**config.mk**
```make
export PLATFORM = asap7
export DESIGN_NAME = bram_burst_reader_flat
export DESIGN_NICKNAME = d
export VERILOG_FILES = /design/src/rtl/bram_burst_reader_if.sv /design/src/rtl/bram_burst_reader.sv /design/src/flat_wrapper.sv
export SDC_FILE = /design/constraint.sdc
export NUM_CORES = 1
export LEC_CHECK = 0
export BUFFER_PORTS_ARGS = -buffer_cell BUFx2_ASAP7_75t_R
export CORE_MARGIN = 1.5
export CORE_UTILIZATION = 40
export CORNER = TC
export CTS_CLUSTER_DIAMETER = 25
export DETAILED_ROUTE_END_ITERATION = 10
export PLACE_DENSITY = 0.58
export SLEW_MARGIN = 40
export SYNTH_ARGS = -nofsm -noshare
export SYNTH_HDL_FRONTEND = slang
export SYNTH_SLANG_ARGS = --single-unit
export TNS_END_PERCENT = 30
```
**constraint.sdc**
```tcl
# times in ps, capacitances in fF
create_clock -name clk -period 320 [get_ports clk]
set_input_delay 16 -clock clk [delete_from_list [all_inputs] [get_ports clk]]
set_output_delay 16 -clock clk [all_outputs]
set_load 2 [all_outputs]
```
**src/rtl/bram_burst_reader_if.sv**
```systemverilog
// ---------------------------------------------------------------------------
// bram_burst_reader_if
//   Bundles the three buses of the burst reader so they travel as one port.
//   - cmd_*  : burst command channel (valid/ready), start address and length-1
//   - bram_* : single-port BRAM port (en/we/addr/din out, dout in, 1-cycle read)
//   - m_*    : output word stream (valid/ready) with last-word marker
//   - busy   : burst in progress
//   modport master : the burst reader itself
//   modport slave  : the surroundings (command source, BRAM, stream sink)
// ---------------------------------------------------------------------------
interface bram_burst_reader_if #(
    parameter int DATA_WIDTH = 8,
    parameter int ADDR_WIDTH = 12,
    parameter int LEN_WIDTH  = 12
) ();

    // Command channel
    logic                  cmd_valid;
    logic                  cmd_ready;
    logic [ADDR_WIDTH-1:0] cmd_addr;
    logic [LEN_WIDTH-1:0]  cmd_len;

    // BRAM port
    logic                  bram_en;
    logic                  bram_we;
    logic [ADDR_WIDTH-1:0] bram_addr;
    logic [DATA_WIDTH-1:0] bram_din;
    logic [DATA_WIDTH-1:0] bram_dout;

    // Output stream
    logic                  m_valid;
    logic                  m_ready;
    logic [DATA_WIDTH-1:0] m_data;
    logic                  m_last;

    // Status
    logic                  busy;

    modport master (
        input  cmd_valid, cmd_addr, cmd_len, bram_dout, m_ready,
        output cmd_ready, bram_en, bram_we, bram_addr, bram_din,
        output m_valid, m_data, m_last, busy
    );

    modport slave (
        output cmd_valid, cmd_addr, cmd_len, bram_dout, m_ready,
        input  cmd_ready, bram_en, bram_we, bram_addr, bram_din,
        input  m_valid, m_data, m_last, busy
    );

endinterface

```
**src/rtl/bram_burst_reader.sv**
```systemverilog
// ---------------------------------------------------------------------------
// bram_burst_reader
//   Read-side master for a single-port BRAM with 1-cycle read latency.
//   A burst command (start address, length-1) is turned into sequential BRAM
//   reads; returned words go through a 4-entry FIFO and are streamed out on a
//   valid/ready interface with the final word flagged by m_last.  Reads are
//   only issued while FIFO occupancy plus reads in flight stays below the
//   FIFO depth, so sink backpressure can never overflow the FIFO.
//
// Ports
//   clk  : rising-edge clock
//   rst  : synchronous active-high reset (aborts any burst, drops in-flight reads)
//   bus  : bram_burst_reader_if.master
//          cmd_valid/cmd_ready/cmd_addr/cmd_len  burst command (ready only in IDLE)
//          bram_en/bram_we/bram_addr/bram_din    BRAM request (we, din tied to 0)
//          bram_dout                             BRAM read data, 1 cycle after en
//          m_valid/m_ready/m_data/m_last         output word stream
//          busy                                  command accepted, last word not yet sent
// ---------------------------------------------------------------------------
module bram_burst_reader #(
    parameter int DATA_WIDTH = 8,
    parameter int ADDR_WIDTH = 12,
    parameter int LEN_WIDTH  = 12
) (
    input  logic                clk,
    input  logic                rst,
    bram_burst_reader_if.master bus
);

    localparam int FIFO_DEPTH = 4;
    localparam int PTR_WIDTH  = 2;

    localparam logic [LEN_WIDTH-1:0]  LEN_ZERO  = LEN_WIDTH'(0);
    localparam logic [LEN_WIDTH-1:0]  LEN_ONE   = LEN_WIDTH'(1);
    localparam logic [ADDR_WIDTH-1:0] ADDR_ZERO = ADDR_WIDTH'(0);
    localparam logic [ADDR_WIDTH-1:0] ADDR_ONE  = ADDR_WIDTH'(1);
    localparam logic [3:0]            OCC_LIMIT = 4'(FIFO_DEPTH);

    typedef enum logic [1:0] {
        ST_IDLE  = 2'd0,
        ST_ISSUE = 2'd1,
        ST_DRAIN = 2'd2
    } state_t;

    // FSM
    state_t state_q, state_d;

    // Read issue datapath
    logic [ADDR_WIDTH-1:0] next_addr_q, next_addr_d;   // address of the next read to issue
    logic [LEN_WIDTH-1:0]  remaining_q, remaining_d;   // reads still to issue after bram_addr_q
    logic                  bram_en_q, bram_en_d;
    logic [ADDR_WIDTH-1:0] bram_addr_q, bram_addr_d;
    logic                  en_last_q, en_last_d;       // the read in bram_en_q is the burst's final word

    // Read return pipeline: bram_dout is valid in the cycle after bram_en
    logic                  rd_valid_q, rd_valid_d;
    logic                  rd_last_q, rd_last_d;

    // Output FIFO, last flag stored per entry
    logic [FIFO_DEPTH-1:0][DATA_WIDTH-1:0] fifo_data_q, fifo_data_d;
    logic [FIFO_DEPTH-1:0]                 fifo_last_q, fifo_last_d;
    logic [PTR_WIDTH-1:0]                  wr_ptr_q, wr_ptr_d;
    logic [PTR_WIDTH-1:0]                  rd_ptr_q, rd_ptr_d;
    logic [2:0]                            count_q, count_d;

    // Registered status outputs
    logic busy_q, busy_d;
    logic cmd_ready_q, cmd_ready_d;

    // Combinational helpers
    logic       cmd_hs_s;
    logic       issue_s;
    logic [1:0] inflight_s;
    logic [3:0] occupancy_s;
    logic       room_s;
    logic       push_s;
    logic       pop_s;
    logic       m_valid_s;
    logic       head_last_s;

    assign cmd_hs_s    = bus.cmd_valid & cmd_ready_q;
    assign m_valid_s   = (count_q != 3'd0);
    assign head_last_s = fifo_last_q[rd_ptr_q];
    assign push_s      = rd_valid_q;
    assign pop_s       = m_valid_s & bus.m_ready;

    // Occupancy is evaluated on registered state, so a read issued now is
    // already counted as in flight when the next issue is decided.
    assign inflight_s  = {1'b0, bram_en_q} + {1'b0, rd_valid_q};
    assign occupancy_s = {1'b0, count_q} + {2'b00, inflight_s};
    assign room_s      = (occupancy_s < OCC_LIMIT);

    // Issue a follow-on read while words remain and the FIFO can take it
    assign issue_s = (state_q == ST_ISSUE) && (remaining_q != LEN_ZERO) && room_s;

    // FSM state register
    always_ff @(posedge clk) begin
        if (rst) begin
            state_q <= ST_IDLE;
        end else begin
            state_q <= state_d;
        end
    end

    // FSM next-state logic
    always_comb begin
        state_d = state_q;
        case (state_q)
            ST_IDLE: begin
                // The first read goes out straight from the handshake, so a
                // one-word burst has nothing left to issue.
                if (cmd_hs_s) begin
                    if (bus.cmd_len == LEN_ZERO) begin
                        state_d = ST_DRAIN;
                    end else begin
                        state_d = ST_ISSUE;
                    end
                end else begin
                    state_d = ST_IDLE;
                end
            end
            ST_ISSUE: begin
                if (issue_s && (remaining_q == LEN_ONE)) begin
                    state_d = ST_DRAIN;
                end else begin
                    state_d = ST_ISSUE;
                end
            end
            ST_DRAIN: begin
                if (pop_s && head_last_s) begin
                    state_d = ST_IDLE;
                end else begin
                    state_d = ST_DRAIN;
                end
            end
            default: begin
                state_d = ST_IDLE;
            end
        endcase
    end

    // FSM outputs: status flags follow the upcoming state so they are registered
    always_comb begin
        busy_d      = (state_d != ST_IDLE);
        cmd_ready_d = (state_d == ST_IDLE);
    end

    // Read issue: address/length bookkeeping and BRAM request generation
    always_comb begin
        bram_en_d   = 1'b0;
        en_last_d   = 1'b0;
        bram_addr_d = bram_addr_q;
        next_addr_d = next_addr_q;
        remaining_d = remaining_q;
        if (cmd_hs_s) begin
            bram_en_d   = 1'b1;
            en_last_d   = (bus.cmd_len == LEN_ZERO);
            bram_addr_d = bus.cmd_addr;
            next_addr_d = bus.cmd_addr + ADDR_ONE;
            remaining_d = bus.cmd_len;
        end else if (issue_s) begin
            bram_en_d   = 1'b1;
            en_last_d   = (remaining_q == LEN_ONE);
            bram_addr_d = next_addr_q;
            next_addr_d = next_addr_q + ADDR_ONE;
            remaining_d = remaining_q - LEN_ONE;
        end else begin
            bram_en_d   = 1'b0;
            en_last_d   = 1'b0;
        end
    end

    // Read return: data arrives one cycle after the request
    always_comb begin
        rd_valid_d = bram_en_q;
        rd_last_d  = en_last_q;
    end

    // FIFO: write returned data, pop on stream transfer, both in one cycle allowed
    always_comb begin
        fifo_data_d = fifo_data_q;
        fifo_last_d = fifo_last_q;
        if (push_s) begin
            fifo_data_d[wr_ptr_q] = bus.bram_dout;
            fifo_last_d[wr_ptr_q] = rd_last_q;
            wr_ptr_d              = wr_ptr_q + 2'd1;
        end else begin
            wr_ptr_d              = wr_ptr_q;
        end
        if (pop_s) begin
            rd_ptr_d = rd_ptr_q + 2'd1;
        end else begin
            rd_ptr_d = rd_ptr_q;
        end
        case ({push_s, pop_s})
            2'b10:   count_d = count_q + 3'd1;
            2'b01:   count_d = count_q - 3'd1;
            default: count_d = count_q;
        endcase
    end

    // Datapath, pipeline and FIFO registers
    always_ff @(posedge clk) begin
        if (rst) begin
            bram_en_q   <= 1'b0;
            en_last_q   <= 1'b0;
            bram_addr_q <= ADDR_ZERO;
            next_addr_q <= ADDR_ZERO;
            remaining_q <= LEN_ZERO;
            rd_valid_q  <= 1'b0;
            rd_last_q   <= 1'b0;
            fifo_data_q <= {(FIFO_DEPTH*DATA_WIDTH){1'b0}};
            fifo_last_q <= {FIFO_DEPTH{1'b0}};
            wr_ptr_q    <= 2'd0;
            rd_ptr_q    <= 2'd0;
            count_q     <= 3'd0;
            busy_q      <= 1'b0;
            cmd_ready_q <= 1'b1;
        end else begin
            bram_en_q   <= bram_en_d;
            en_last_q   <= en_last_d;
            bram_addr_q <= bram_addr_d;
            next_addr_q <= next_addr_d;
            remaining_q <= remaining_d;
            rd_valid_q  <= rd_valid_d;
            rd_last_q   <= rd_last_d;
            fifo_data_q <= fifo_data_d;
            fifo_last_q <= fifo_last_d;
            wr_ptr_q    <= wr_ptr_d;
            rd_ptr_q    <= rd_ptr_d;
            count_q     <= count_d;
            busy_q      <= busy_d;
            cmd_ready_q <= cmd_ready_d;
        end
    end

    // Port drive; the stream presents the FIFO head, which holds until popped
    assign bus.cmd_ready = cmd_ready_q;
    assign bus.bram_en   = bram_en_q;
    assign bus.bram_we   = 1'b0;
    assign bus.bram_addr = bram_addr_q;
    assign bus.bram_din  = {DATA_WIDTH{1'b0}};
    assign bus.m_valid   = m_valid_s;
    assign bus.m_data    = fifo_data_q[rd_ptr_q];
    assign bus.m_last    = head_last_s;
    assign bus.busy      = busy_q;

endmodule
```
**src/flat_wrapper.sv**
```systemverilog
// flat-port wrapper written by rule: the top's interface ports become plain ports
module bram_burst_reader_flat 
#(
    parameter int DATA_WIDTH = 8,
    parameter int ADDR_WIDTH = 12,
    parameter int LEN_WIDTH  = 12
)
  (clk, rst, bus_cmd_valid, bus_cmd_addr, bus_cmd_len, bus_bram_dout, bus_m_ready, bus_cmd_ready, bus_bram_en, bus_bram_we, bus_bram_addr, bus_bram_din, bus_m_valid, bus_m_data, bus_m_last, bus_busy);
  bram_burst_reader_if #(.DATA_WIDTH(DATA_WIDTH), .ADDR_WIDTH(ADDR_WIDTH), .LEN_WIDTH(LEN_WIDTH)) bus_i ();
  input  logic clk;
  input  logic rst;
  input wire logic [$bits(bus_i.cmd_valid)-1:0] bus_cmd_valid;
  input wire logic [$bits(bus_i.cmd_addr)-1:0] bus_cmd_addr;
  input wire logic [$bits(bus_i.cmd_len)-1:0] bus_cmd_len;
  input wire logic [$bits(bus_i.bram_dout)-1:0] bus_bram_dout;
  input wire logic [$bits(bus_i.m_ready)-1:0] bus_m_ready;
  output wire logic [$bits(bus_i.cmd_ready)-1:0] bus_cmd_ready;
  output wire logic [$bits(bus_i.bram_en)-1:0] bus_bram_en;
  output wire logic [$bits(bus_i.bram_we)-1:0] bus_bram_we;
  output wire logic [$bits(bus_i.bram_addr)-1:0] bus_bram_addr;
  output wire logic [$bits(bus_i.bram_din)-1:0] bus_bram_din;
  output wire logic [$bits(bus_i.m_valid)-1:0] bus_m_valid;
  output wire logic [$bits(bus_i.m_data)-1:0] bus_m_data;
  output wire logic [$bits(bus_i.m_last)-1:0] bus_m_last;
  output wire logic [$bits(bus_i.busy)-1:0] bus_busy;
  assign bus_i.cmd_valid = bus_cmd_valid;
  assign bus_i.cmd_addr = bus_cmd_addr;
  assign bus_i.cmd_len = bus_cmd_len;
  assign bus_i.bram_dout = bus_bram_dout;
  assign bus_i.m_ready = bus_m_ready;
  assign bus_cmd_ready = bus_i.cmd_ready;
  assign bus_bram_en = bus_i.bram_en;
  assign bus_bram_we = bus_i.bram_we;
  assign bus_bram_addr = bus_i.bram_addr;
  assign bus_bram_din = bus_i.bram_din;
  assign bus_m_valid = bus_i.m_valid;
  assign bus_m_data = bus_i.m_data;
  assign bus_m_last = bus_i.m_last;
  assign bus_busy = bus_i.busy;
  bram_burst_reader #(.DATA_WIDTH(DATA_WIDTH), .ADDR_WIDTH(ADDR_WIDTH), .LEN_WIDTH(LEN_WIDTH)) u_core (.clk(clk), .rst(rst), .bus(bus_i));
endmodule
```
After elaboration in Yosys (flattened, before gate mapping):

Index checks and enable logic that the tools add are counted.

* add/sub/neg operators: 9
* equality and inequality tests: 5
* reduce and logical (&&, ||, !) cells: 13
* order comparisons: 4
* multiplexer cells: 26
* bitwise gates (word level): 2

Operators by type and width (count)
* 12-bit two-way mux: 6
* 32-bit bitwise mux: 1
* 12-bit by 1-bit adder with 12-bit output (second input constant): 2
* 8-bit binary-select mux with 2-bit select: 1
* 8-bit demux with 2-bit select: 1
* 8-bit two-way mux: 2
* 12-bit by 1-bit == test with 1-bit output (second input constant): 1
* 12-bit zero test: 1
* 12-bit nonzero test: 1
* 12-bit by 1-bit subtractor with 12-bit output (second input constant): 1
* 2-bit two-way mux: 4
* 2-bit by 3-bit < comparator with 1-bit output (second input constant): 2
* 1-bit two-way mux: 6
* 2-bit one-hot mux with 3 select lines: 1
* 3-bit one-hot mux with 2 select lines: 1
* 2-bit nonzero test: 3
* 1-bit logical AND: 5
* 2-bit by 1-bit adder with 2-bit output (second input constant): 2
* 3-bit by 2-bit adder with 4-bit output: 1
* 4-bit bitwise mux: 1
* 2-bit by 1-bit == test with 1-bit output (second input constant): 2
* 2-bit == test (second input constant): 2
* 2-bit zero test: 2
* 4-bit by 3-bit < comparator with 1-bit output (second input constant): 1
* 8 further kinds: 9

* flip-flop bits (word level): 87
* input bits: 36
* output and inout port bits: 34
* word-level logic and storage cells: 77

Logic depth before layout (Yosys ltp):

Gate-level depths: netlist of run 1.

* depth in word-level cells: 8
* mapped depth: 9
* mapped depth without buffers: 6

Worst setup path before layout of run 1:

No wires, ideal clock.

* path kind: reg2reg
* from: reg u_core.count_q[0]
* to: reg u_core.next_addr_q[6]
* slack: 31.9 ps
* stages on the path, launching flop included: 10
* setup time: 20.4 ps
* period minus slack after synthesis: 288.1 ps
* path buffers: 3
* data required time: 299.6 ps
* arrival: 267.7 ps
* path through: DFFHQNx1 -> BUFx3 -> MAJx2 -> OA211x2 -> BUFx6f -> AND2x4 -> NOR2x1 -> AND2x2 -> BUFx3 -> AO221x1

* word-level cells in the longest chain between the ends: 4

RTL lines
* from (decl): line bram_burst_reader.sv:64 `logic [2:0] count_q, count_d;`
* from (signal assigned): line bram_burst_reader.sv:231 `count_q <= count_d;`
* 3-bit by 2-bit adder with 4-bit output: line bram_burst_reader.sv:90 `assign occupancy_s = {1'b0, count_q} + {2'b00, inflight_s};`
* 4-bit by 3-bit < comparator with 1-bit output: line bram_burst_reader.sv:91 `assign room_s = (occupancy_s < OCC_LIMIT);`
* 1-bit logical AND: line bram_burst_reader.sv:94 `assign issue_s = (state_q == ST_ISSUE) && (remaining_q != LEN_ZERO) && room_s;`
* 2-bit nonzero test (no source line)
* to (signal assigned): line bram_burst_reader.sv:223 `next_addr_q <= next_addr_d;`
* to (decl): line bram_burst_reader.sv:49 `logic [ADDR_WIDTH-1:0] next_addr_q, next_addr_d;`

No other way between the ends.
A chain may end at the register's enable or synchronous reset.

Worst setup path after layout of run 1:

* from: reg u_core.cmd_ready_q (netlist: u_core.bus.cmd_ready)
* to: reg u_core.next_addr_q[11]

* word-level cells in the longest chain between the ends: 2
* elaborated cells between the ends (all ways): 3
* classes of those cells: mux (1); bitwise (1); reduce/logical (1)

RTL lines
* from (decl): line bram_burst_reader.sv:68 `logic cmd_ready_q, cmd_ready_d;`
* from (signal assigned): line bram_burst_reader.sv:233 `cmd_ready_q <= cmd_ready_d;`
* 1-bit bitwise AND *: line bram_burst_reader.sv:81 `assign cmd_hs_s = bus.cmd_valid & cmd_ready_q;`
* 12-bit two-way mux or 2-bit nonzero test (tied branches)

Every way passes the cells marked *; elsewhere a longest branch is shown, timed or not.

==> results of run 1 <==
==> per-stage QoR <==
step           hold slack (ps)  worst slack, ps  power, mW  cell area, um^2   util
2_1_floorplan             26.4             31.9      0.608             66.3      -
6_report                  4.78             13.7      0.933             78.1  0.481
3_3_place_gp              44.7             19.9      0.657             72.2  0.444
5_1_grt                   1.66             1.37      0.961             78.1  0.481
3_5_place_dp              45.0             15.5      0.658             72.2  0.444
4_1_cts                   2.39             10.1      0.937             78.1  0.481
==> Yosys cell counts, types with 3 or more instances <==
library cell	number
AO22x1_ASAP7_75t_R	4
AND3x1_ASAP7_75t_R	24
OR2x2_ASAP7_75t_R	7
AND2x2_ASAP7_75t_R	20
AND5x1_ASAP7_75t_R	3
XNOR2x2_ASAP7_75t_R	15
NAND2x1_ASAP7_75t_R	60
OAI22x1_ASAP7_75t_R	12
BUFx6f_ASAP7_75t_R	3
OA211x2_ASAP7_75t_R	50
BUFx3_ASAP7_75t_R	4
OR3x1_ASAP7_75t_R	19
INVx1_ASAP7_75t_R	57
AO21x1_ASAP7_75t_R	36
AO32x1_ASAP7_75t_R	8
AOI21x1_ASAP7_75t_R	4
DFFHQNx1_ASAP7_75t_R	87
OA21x2_ASAP7_75t_R	7
OR4x1_ASAP7_75t_R	4
BUFx2_ASAP7_75t_R	35
XOR2x2_ASAP7_75t_R	5
NOR2x1_ASAP7_75t_R	20
NAND3x1_ASAP7_75t_R	3
OAI21x1_ASAP7_75t_R	8
AND4x1_ASAP7_75t_R	7
==> cell type report <==
class	count	area (um^2)	share of cell area
multi-input cells	329	34.5	0.442
well taps	94	2.74	0.0351
inverters	60	2.68	0.0343
clock buffers	14	2.46	0.0315
tie cells	9	0.394	0.00504
clock inverters	2	0.423	0.00541
repair buffers	124	9.49	0.122
flip-flops and latches	87	25.4	0.325
==> worst register-to-register path, stage by stage (launching register included) <==
cell and delay, ps:
DFFHQNx1_ASAP7_75t_R 71, BUFx3_ASAP7_75t_R 36, OR4x1_ASAP7_75t_R 38, AO22x2_ASAP7_75t_R 39, OR4x2_ASAP7_75t_R 59, AOI211x1_ASAP7_75t_R 21
OA31x2_ASAP7_75t_R 31
==> kinds of logic (layout without fill, tap and decap cells) <==
group,Yosys count,in the layout,synth area share
other,1,9,0.000663
and+or+nand+nor,171,171,0.237
xor gates and xnor gates,20,20,0.0486
buffers and inverters,102,200,0.0913
DFF,87,87,0.385
adders and majority gates,1,1,0.00199
AOI/OAI and AO/OA,137,137,0.236
==> registers in the layout, indices dropped and copies added, names as in the netlist, 2 cells and up <==
register	cells
u_core.rd_ptr_q	2
u_core.fifo_data_q	32
u_core.state_q	2
u_core.wr_ptr_q	2
u_core.bus.bram_addr	12
u_core.fifo_last_q	4
u_core.next_addr_q	12
u_core.count_q	3
u_core.remaining_q	12
==> power groups by stage <==
| stage | combinational [mW] | sequential [mW] | clock (mW) |
|---|---|---|---|
| after floorplan | 0.210 | 0.398 | 0 |
| after global placement | 0.257 | 0.400 | 0 |
| after detailed placement | 0.258 | 0.400 | 0 |
| after CTS | 0.268 | 0.386 | 0.283 |
| after global routing | 0.280 | 0.388 | 0.293 |
| final | 0.267 | 0.386 | 0.280 |
==> repair_timing <==
action | 4_1_cts | 5_1_grt
resized for setup | 4 | 1
setup endpoints to repair | 8 | 5
hold endpoints to repair | 58 | 0
pin swaps | 0 | 0
cloned | 0 | 0
hold buffers | 41 | 0
==> per-layer routing <==
layer	global-route usage	wire [um]	vias to the layer above
M2	0.163	608	2611
M6	0	0	0
M7	0	0	-
M5	0.0235	57	0
M1	-	-	1959
M3	0.122	602	211
M4	0.0177	84	52
==> final timing paths <==
path / startpoint / slack, ps / endpoint
worst max register to register: u_core.bus.cmd_ready / 14 / u_core.next_addr_q[11]
worst min-delay path: bus_cmd_len[5] / 5 / u_core.remaining_q[5]
worst max-delay path: u_core.bus.cmd_ready / 14 / u_core.next_addr_q[11]
worst min register to register: u_core.en_last_q / 45 / u_core.rd_last_q
==> metrics.txt, run 1 <==
result of the run=complete, no violations; total clock buffers created by CTS=9; worst voltage drop across the vdd grid=3.65 mV; number of levels in the clock H-tree=3; clock group share of total power=0.301; sequential cell fraction of total power=0.414; largest net degree at the start of global routing=43; dominant register cell in the synthesized netlist=DFFHQNx1_ASAP7_75t_R; Cell Rows=between 40 and 50; Avg Inst Size Synth=0.127 um^2; final total negative setup slack=0 ps; synthesis-to-finish area growth=18.4%; Post-layout nets=between 600 and 700; crit start category=flip-flop; WP buf/inv=1; DRT antenna net count=0; number of buffers inserted by post-CTS setup repair=0; area of the mapped netlist=between 60 and 70 um^2; Seq/Total Area, Yosys=0.385; logic depth of the worst register-to-register path=6; num ports=70; post-DR vias/cell=approximately 6.7; ratio of final minimum period to clock period=0.957; count of warnings emitted by yosys=1; leakage power of the design=~71 nW; hold path cells=4; via count of the first global-routing pass=between 4k and 5k; placed insts=about 660; Die Wd=between 15 and 20 um; leading post-synthesis cells by cell area=DFFHQNx1_ASAP7_75t_R, OA211x2_ASAP7_75t_R, NAND2x1_ASAP7_75t_R; distinct cell type count of the synthesized netlist=39; highest clock rate=roughly 3.3 GHz; number of DRC markers after the initial detailed-route iteration=roughly 140; clock latency on the worst-skew pair=~67 ps; number of iterations in the first detailed-routing pass=4; clock sink count=between 80 and 90; wire length per cell=1.88 um; total of flip-flops plus latches after synthesis=87; highest-count cells in the layout ignoring fill and taps=BUFx2_ASAP7_75t_R, DFFHQNx1_ASAP7_75t_R, NAND2x1_ASAP7_75t_R, INVx1_ASAP7_75t_R, OA211x2_ASAP7_75t_R; effective utilization at floorplan=0.406; CTS tree=built; Die Area=between 200 and 300 um^2; worst slew slack as a fraction of its limit=0.501; count of non-filler cells in the finished layout=slightly above 700; area share of the leading cell type in the synthesized netlist=0.385; global-route wire length before repair=between 2000 and 2500 um; standard cell core area=approximately 160 um^2; Period minus WS final=306 ps; kind of cell adding the most delay to the critical path=simple AND/OR/NAND/NOR gates; die extent in y=15.8 um; Post-Route WL=around 1400 um; list of cells traversed by the critical path=BUFx3, OR4x1, AO22x2, OR4x2, AOI211x1, OA31x2; post-detailed-placement half-perimeter wirelength=between 900 and 1000 um; worst endpoint required time=between 300 and 400 ps; hold crit path type=input pin to flip-flop; pwr dens=about 12000 mW/mm^2; unrepaired setup endpoints after global routing=no; Clock Tree Root=BUFx4_ASAP7_75t_R; number of hold-slack violations in the final timing report=0; slowest library cell on the worst path=DFFHQNx1_ASAP7_75t_R; remaining global-route overflow=0; total of endpoints with negative setup slack in the final report=0; number of max-slew violations in the final report=0; clk_skew=~4.8 ps; post-synthesis async set-or-reset flop share=0; delay of the slowest cell on the worst path=between 70 and 80 ps; net switching power of the design=roughly 0.28 mW; share of post-route cells with drive strength above 1=0.410; dominant cell type by area after synthesis=DFFHQNx1_ASAP7_75t_R; FILL cells=roughly 830; Worst Path Class, Setup=flip-flop to flip-flop; number of maximum-capacitance violations=0; Global Route Usage Sum=0.0666; post-detailed-route DRC marker count=0; design internal power=about 0.66 mW; # diodes=0; Comb power frac=0.286; Clock transition at path regs=around 28 ps; routability congestion estimate from global placement=0.546; switching power share of the total=0.295; PortBufs=60; buffer depth of the longest clock path=2; crit path capture type=flip-flop; slew of the pin with the lowest slew margin=about 160 ps; Stages on worst setup path=6; vias=roughly 4.8k; Arr. time, crit path=~360 ps; biggest fanout along the worst timing path=8; leading cell type in the layout, fill and taps excluded=BUFx2_ASAP7_75t_R; cell count after synthesis=between 500 and 600
No activity file was read; power rests on OpenSTA's default activity.
==> inputs of run 2 (changes only) <==
clock period = 360 ps   (was 320 ps; I/O delays follow)
==> metrics.txt, run 2 (synthesized netlist as in run 1, its figures left out) <==
PortBufs=60 (unchanged); standard cell core area=162 um^2 (unchanged); sequential cell fraction of total power=0.423 (+0.009); max reg flops=32 (unchanged); share of post-route cells with drive strength above 1=0.391 (-0.0185); number of buffers inserted by post-CTS setup repair=0 (unchanged); switching power share of the total=0.292 (-0.00326); Clock Tree Root=BUFx4_ASAP7_75t_R; Worst Path Class, Setup=flip-flop to output port; Post-layout nets=638 (-2.7%); count of non-filler cells in the finished layout=700 (-2.6%); M4 capacity usage during global routing=0.0196 (+0.00190); grt M2 use=0.160 (-0.00250); design internal power=0.577 mW (-12%); via count of the first global-routing pass=4414 (-4.1%); placed insts=649 (-2.0%); Comb power frac=0.280 (-0.006); num ports=70 (unchanged); buffer depth of the longest clock path=2 (unchanged); post-detailed-route DRC marker count=0 (unchanged); Design Power=0.815 mW (-13%); CTS tree=built; worst voltage drop across the vdd grid=3.55 mV (-2.7%); hold crit path type=input pin to flip-flop; highest-count cells in the layout ignoring fill and taps=BUFx2_ASAP7_75t_R, DFFHQNx1_ASAP7_75t_R, NAND2x1_ASAP7_75t_R, INVx1_ASAP7_75t_R, OA211x2_ASAP7_75t_R; Biggest register=u_core.fifo_data_q; Clock transition at path regs=27 ps (about the same); wire length per cell=1.93 um (+2.6%); total of endpoints with negative setup slack in the final report=0 (unchanged); net switching power of the design=0.238 mW (-14%); largest net degree at the start of global routing=43 (unchanged); FF/Latch Area=25.4 um^2 (unchanged); global-route wire length before repair=2140 um (-0.93%); ratio of final minimum period to clock period=0.929; clk_skew=4.56 ps (-0.254 ps); remaining global-route overflow=0 (unchanged); synthesis-to-finish area growth=15.6%; Die Area=251 um^2 (unchanged); total clock buffers created by CTS=9 (unchanged); number of max-slew violations in the final report=0 (unchanged); clock latency on the worst-skew pair=66 ps (about the same); crit start category=flip-flop; crit path capture type=output port; Global Route Usage Sum=0.0662 (-0.000410); area used by multi-input combinational logic=34.5 um^2 (unchanged); number of maximum-capacitance violations=0 (unchanged); layer with the highest usage=M2; FILL cells=849 (+2.5%); clock group share of total power=0.297 (-0.004); worst endpoint required time=342 ps (-32 ps); Die Wd=15.8 um (unchanged); global routing M3 resource utilization=0.120 (-0.00194); slew of the pin with the lowest slew margin=170 ps (+10.2 ps); unrepaired setup endpoints after global routing=no; vias=4799 (-0.70%); number of DRC markers after the initial detailed-route iteration=110 (-19%); post-detailed-placement half-perimeter wirelength=945 um (-3.5%); pwr dens=10700 mW/mm^2 (-11%); Arr. time, crit path=316 ps (-44 ps); Period minus WS final=approximately 330 ps; leakage power of the design=67.7 nW (-4.1%); post-DR vias/cell=6.86 (+2.0%); final total negative setup slack=0 ps (unchanged); highest clock rate=~3 GHz; number of levels in the clock H-tree=3 (unchanged); number of iterations in the first detailed-routing pass=4 (unchanged); number of hold-slack violations in the final timing report=0 (unchanged); # diodes=0 (unchanged); worst slew slack as a fraction of its limit=0.469 (-0.0318); die extent in y=15.8 um (unchanged); effective utilization at floorplan=0.406 (unchanged); Post-Route WL=1350 um (about the same); result of the run=complete, no violations; biggest fanout along the worst timing path=27 (+19); leading cell type in the layout, fill and taps excluded=BUFx2_ASAP7_75t_R; Cell Rows=47 (unchanged); clock sink count=87 (unchanged); routability congestion estimate from global placement=0.547 (about the same); DRT antenna net count=0 (unchanged)
## run 2: changes by cell type in the layout (fill, tap and decap cells not counted), sizes merged
cell     previous run  this run
BUF               138       120
CKINVDC             1         0
## run 2: repair_timing
| item | 4_1_cts | 5_1_grt |
|---|---|---|
| resized for setup | 0 | 1 |
| endpoints found under the setup margin | 0 | 4 |
| hold buffers | 32 | 4 |
| hold endpoints to repair | 52 | 15 |
## run 2: power groups by stage
stage,clock network [mW],registers (mW),logic (mW)
3_5_place_dp,0,0.357,0.222
2_1_floorplan,0,0.354,0.187
5_1_grt,0.254,0.346,0.240
3_3_place_gp,0,0.357,0.221
4_1_cts,0.245,0.345,0.229
6_report,0.242,0.345,0.228
## run 2: worst paths after layout
kind                                           start                      to  slack, ps  cells after the start
worst min register to register      u_core.en_last_q        u_core.rd_last_q         46                      1
worst min-delay path                 bus_cmd_len[10]  u_core.remaining_q[10]          3                      4
worst max-delay path              u_core.rd_ptr_q[1]           bus_m_data[5]         26                      5
worst max register to register  u_core.bus.cmd_ready   u_core.next_addr_q[9]         36                      6
## run 2: cell type report
| type | count | area share |
|---|---|---|
| tap | 94 | 0.0360 |
| tie | 9 | 0.00516 |
| timing repair buffer | 106 | 0.104 |
| clock buffer | 14 | 0.0323 |
| inverter | 60 | 0.0352 |
| clock inverter | 1 | 0.00134 |
| sequential | 87 | 0.333 |
| multi-input combinational | 329 | 0.453 |
## run 2: layer usage
metal,part of all wire,wire (um)
M7,0,0
M6,0,0
M5,0.042,57
M4,0.077,104
M3,0.45,609
M2,0.43,579
## run 2: through the flow
stage | hold slack, ps | worst slack [ps] | util | cell area (um^2)
after floorplan | 28.4 | 71.9 | - | 66.3
after global placement | 47.2 | 53.2 | 0.437 | 71.0
after detailed placement | 47.7 | 47.2 | 0.437 | 71.0
after CTS | 0.121 | 8.10 | 0.468 | 75.9
after global routing | 0.390 | 12.0 | 0.469 | 76.2
final | 3.45 | 25.5 | 0.469 | 76.2
## run 2: worst max-delay path: stages, from the launching register on
cell and delay, ps:
DFFHQNx2_ASAP7_75t_R 85, BUFx3_ASAP7_75t_R 57, NAND2x1_ASAP7_75t_R 15, OA211x2_ASAP7_75t_R 38
AO21x1_ASAP7_75t_R 23, BUFx2_ASAP7_75t_R 22
==> inputs of run 3 (changes only) <==
--- a/config.mk
+++ b/config.mk
@@ -8,3 +8,3 @@
 export BUFFER_PORTS_ARGS = -buffer_cell BUFx2_ASAP7_75t_R
-export CORE_MARGIN = 1.5
+export CORE_MARGIN = 1.2
 export CORE_UTILIZATION = 40
@@ -14,2 +14,3 @@
 export PLACE_DENSITY = 0.58
+export REMOVE_ABC_BUFFERS = 1
 export SLEW_MARGIN = 40
--- a/constraint.sdc
+++ b/constraint.sdc
@@ -4,2 +4,2 @@
 set_output_delay 18 -clock clk [all_outputs]
-set_load 2 [all_outputs]
+set_load 1 [all_outputs]
==> metrics.txt, run 3 (synthesized netlist as in run 1, its figures left out) <==
buffer depth of the longest clock path=2 (unchanged); PortBufs=60 (unchanged); quantity of hold-fixing buffers added after cts=38 (+19%); post-CTS resize count=0 (unchanged); Hold Slack=2.51 ps (-0.940 ps); effective utilization at floorplan=0.406 (unchanged); crit path capture type=output port; Die Wd=15.2 um (-3.8%); M3 Routed Length=634 um (+4.1%); DRT antenna net count=0 (unchanged); final total negative setup slack=0 ps (unchanged); routability congestion estimate from global placement=0.530 (-3.0%); slowest library cell on the worst path=DFFHQNx1_ASAP7_75t_R; total clock buffers created by CTS=9 (unchanged); total of endpoints with negative setup slack in the final report=0 (unchanged); post-DR vias/cell=6.79 (-1.0%); Clock transition at path regs=31 ps (+3 ps); max reg flops=32 (unchanged); WP buf/inv=2 (unchanged); Post-Route WL=1330 um (-1.8%); # diodes=0 (unchanged); worst slew slack as a fraction of its limit=0.473 (+0.00352); clock sink count=87 (unchanged); hold crit path type=input pin to flip-flop; highest clock rate=3.04 GHz (+1.8%); number of max-slew violations in the final report=0 (unchanged); remaining global-route overflow=0 (unchanged); Die Area=232 um^2 (-7.4%); post-detailed-placement half-perimeter wirelength=926 um (-2.1%); Biggest register=u_core.fifo_data_q; number of iterations in the first detailed-routing pass=4 (unchanged); M4 Wirelength=94 um (-9.6%); wire length per cell=1.88 um (-2.5%); biggest fanout along the worst timing path=20 (-26%); die extent in y=15.2 um (-3.8%); Cell Rows=47 (unchanged); number of hold-slack violations in the final timing report=0 (unchanged); Post-layout nets=642 (+0.63%); worst endpoint required time=342 ps (about the same); delay of the slowest cell on the worst path=92 ps (+7 ps); clk_skew=4.53 ps (-0.0257 ps); standard cell core area=162 um^2 (unchanged); vias=4785 (-0.29%); crit start category=flip-flop; result of the run=complete, no violations; leakage power of the design=67.5 nW (-0.40%); Arr. time, crit path=311 ps (-6 ps); pwr dens=10300 mW/mm^2 (-3.3%); slew of the pin with the lowest slew margin=169 ps (-1.13 ps); leading cell type in the layout, fill and taps excluded=BUFx2_ASAP7_75t_R; Period minus WS final=329 ps (-5.89 ps); share of post-route cells with drive strength above 1=0.394 (+0.00335); Design Power=0.789 mW (-3.1%); number of maximum-capacitance violations=0 (unchanged); Worst Path Class, Setup=flip-flop to output port; global-route wire length before repair=2120 um (-1.1%); Clock Tree Root=BUFx4_ASAP7_75t_R; CTS tree=built; clock latency on the worst-skew pair=67 ps (about the same); highest-count cells in the layout ignoring fill and taps=BUFx2_ASAP7_75t_R, DFFHQNx1_ASAP7_75t_R, NAND2x1_ASAP7_75t_R, INVx1_ASAP7_75t_R, OA211x2_ASAP7_75t_R; Global Route Usage Sum=0.0709 (+0.00475); wire length on M2=546 um (-5.7%); ratio of final minimum period to clock period=0.913 (-0.0164); FILL cells=832 (-2.0%); synthesis-to-finish area growth=15.8%; post-detailed-route DRC marker count=0 (unchanged); worst voltage drop across the vdd grid=2.67 mV (-25%); number of DRC markers after the initial detailed-route iteration=109 (-0.91%); num ports=70 (unchanged); number of buffers inserted by post-CTS setup repair=0 (unchanged); number of levels in the clock H-tree=3 (unchanged); largest net degree at the start of global routing=44 (+2.3%); unrepaired setup endpoints after global routing=no; via count of the first global-routing pass=4520 (+2.4%); list of cells traversed by the critical path=BUFx3, NAND2x1, OA211x2, AO21x1, BUFx2; kind of cell adding the most delay to the critical path=flip-flops
run 3: final timing paths:
path	endpoint	cells after the start	slack (ps)	startpoint
hold / removal	u_core.state_q[0]	4	3	rst
setup reg to reg	u_core.bus.bram_addr[4]	6	38	u_core.remaining_q[6]
setup / recovery	bus_m_data[7]	5	31	u_core.rd_ptr_q[1]
hold reg to reg	u_core.rd_last_q	1	49	u_core.en_last_q
run 3: per-stage QoR:
step | worst slack [ps] | util | instances | instance area (um^2)
6_report | 31.4 | 0.470 | 705 | 76.4
3_5_place_dp | 49.5 | 0.437 | 649 | 71.0
5_1_grt | 17.1 | 0.470 | 705 | 76.4
2_1_floorplan | 11.7 | - | 485 | 63.0
4_1_cts | 27.2 | 0.470 | 703 | 76.3
3_3_place_gp | 54.7 | 0.437 | 649 | 71.0
run 3: final cells by class:
| class | count | area, um^2 | share of cell area |
|---|---|---|---|
| inverter | 60 | 2.68 | 0.0351 |
| tap | 94 | 2.74 | 0.0359 |
| tie | 9 | 0.394 | 0.00515 |
| sequential | 87 | 25.4 | 0.332 |
| clock inverter | 5 | 0.714 | 0.00935 |
| multi-input combinational | 329 | 34.5 | 0.452 |
| timing repair buffer | 110 | 8.16 | 0.107 |
| clock buffer | 11 | 1.79 | 0.0235 |
run 3: metal layers:
metal	vias up	GRT usage	part of all wire
M7	-	0	0
M6	0	0	0
M5	0	0.0275	0.039
M4	48	0.0221	0.071
M3	214	0.140	0.48
M2	2592	0.156	0.41
M1	1931	-	-
run 3: where the power goes:
part,leakage [nW],total [mW],internal (mW),switching [mW]
Clock,3.13,0.221,0.109,0.112
Combinational,45.0,0.223,0.113,0.110
Sequential,19.3,0.345,0.324,0.0203
run 3: worst reg2reg max path, stage delays in order (launching register included):
cell and delay (ps):
DFFHQNx1_ASAP7_75t_R 73, AND4x1_ASAP7_75t_R 37, NAND3x1_ASAP7_75t_R 43, AND2x4_ASAP7_75t_R 37, NOR2x1_ASAP7_75t_R 17, NAND2x1_ASAP7_75t_R 76
OAI22x1_ASAP7_75t_R 33
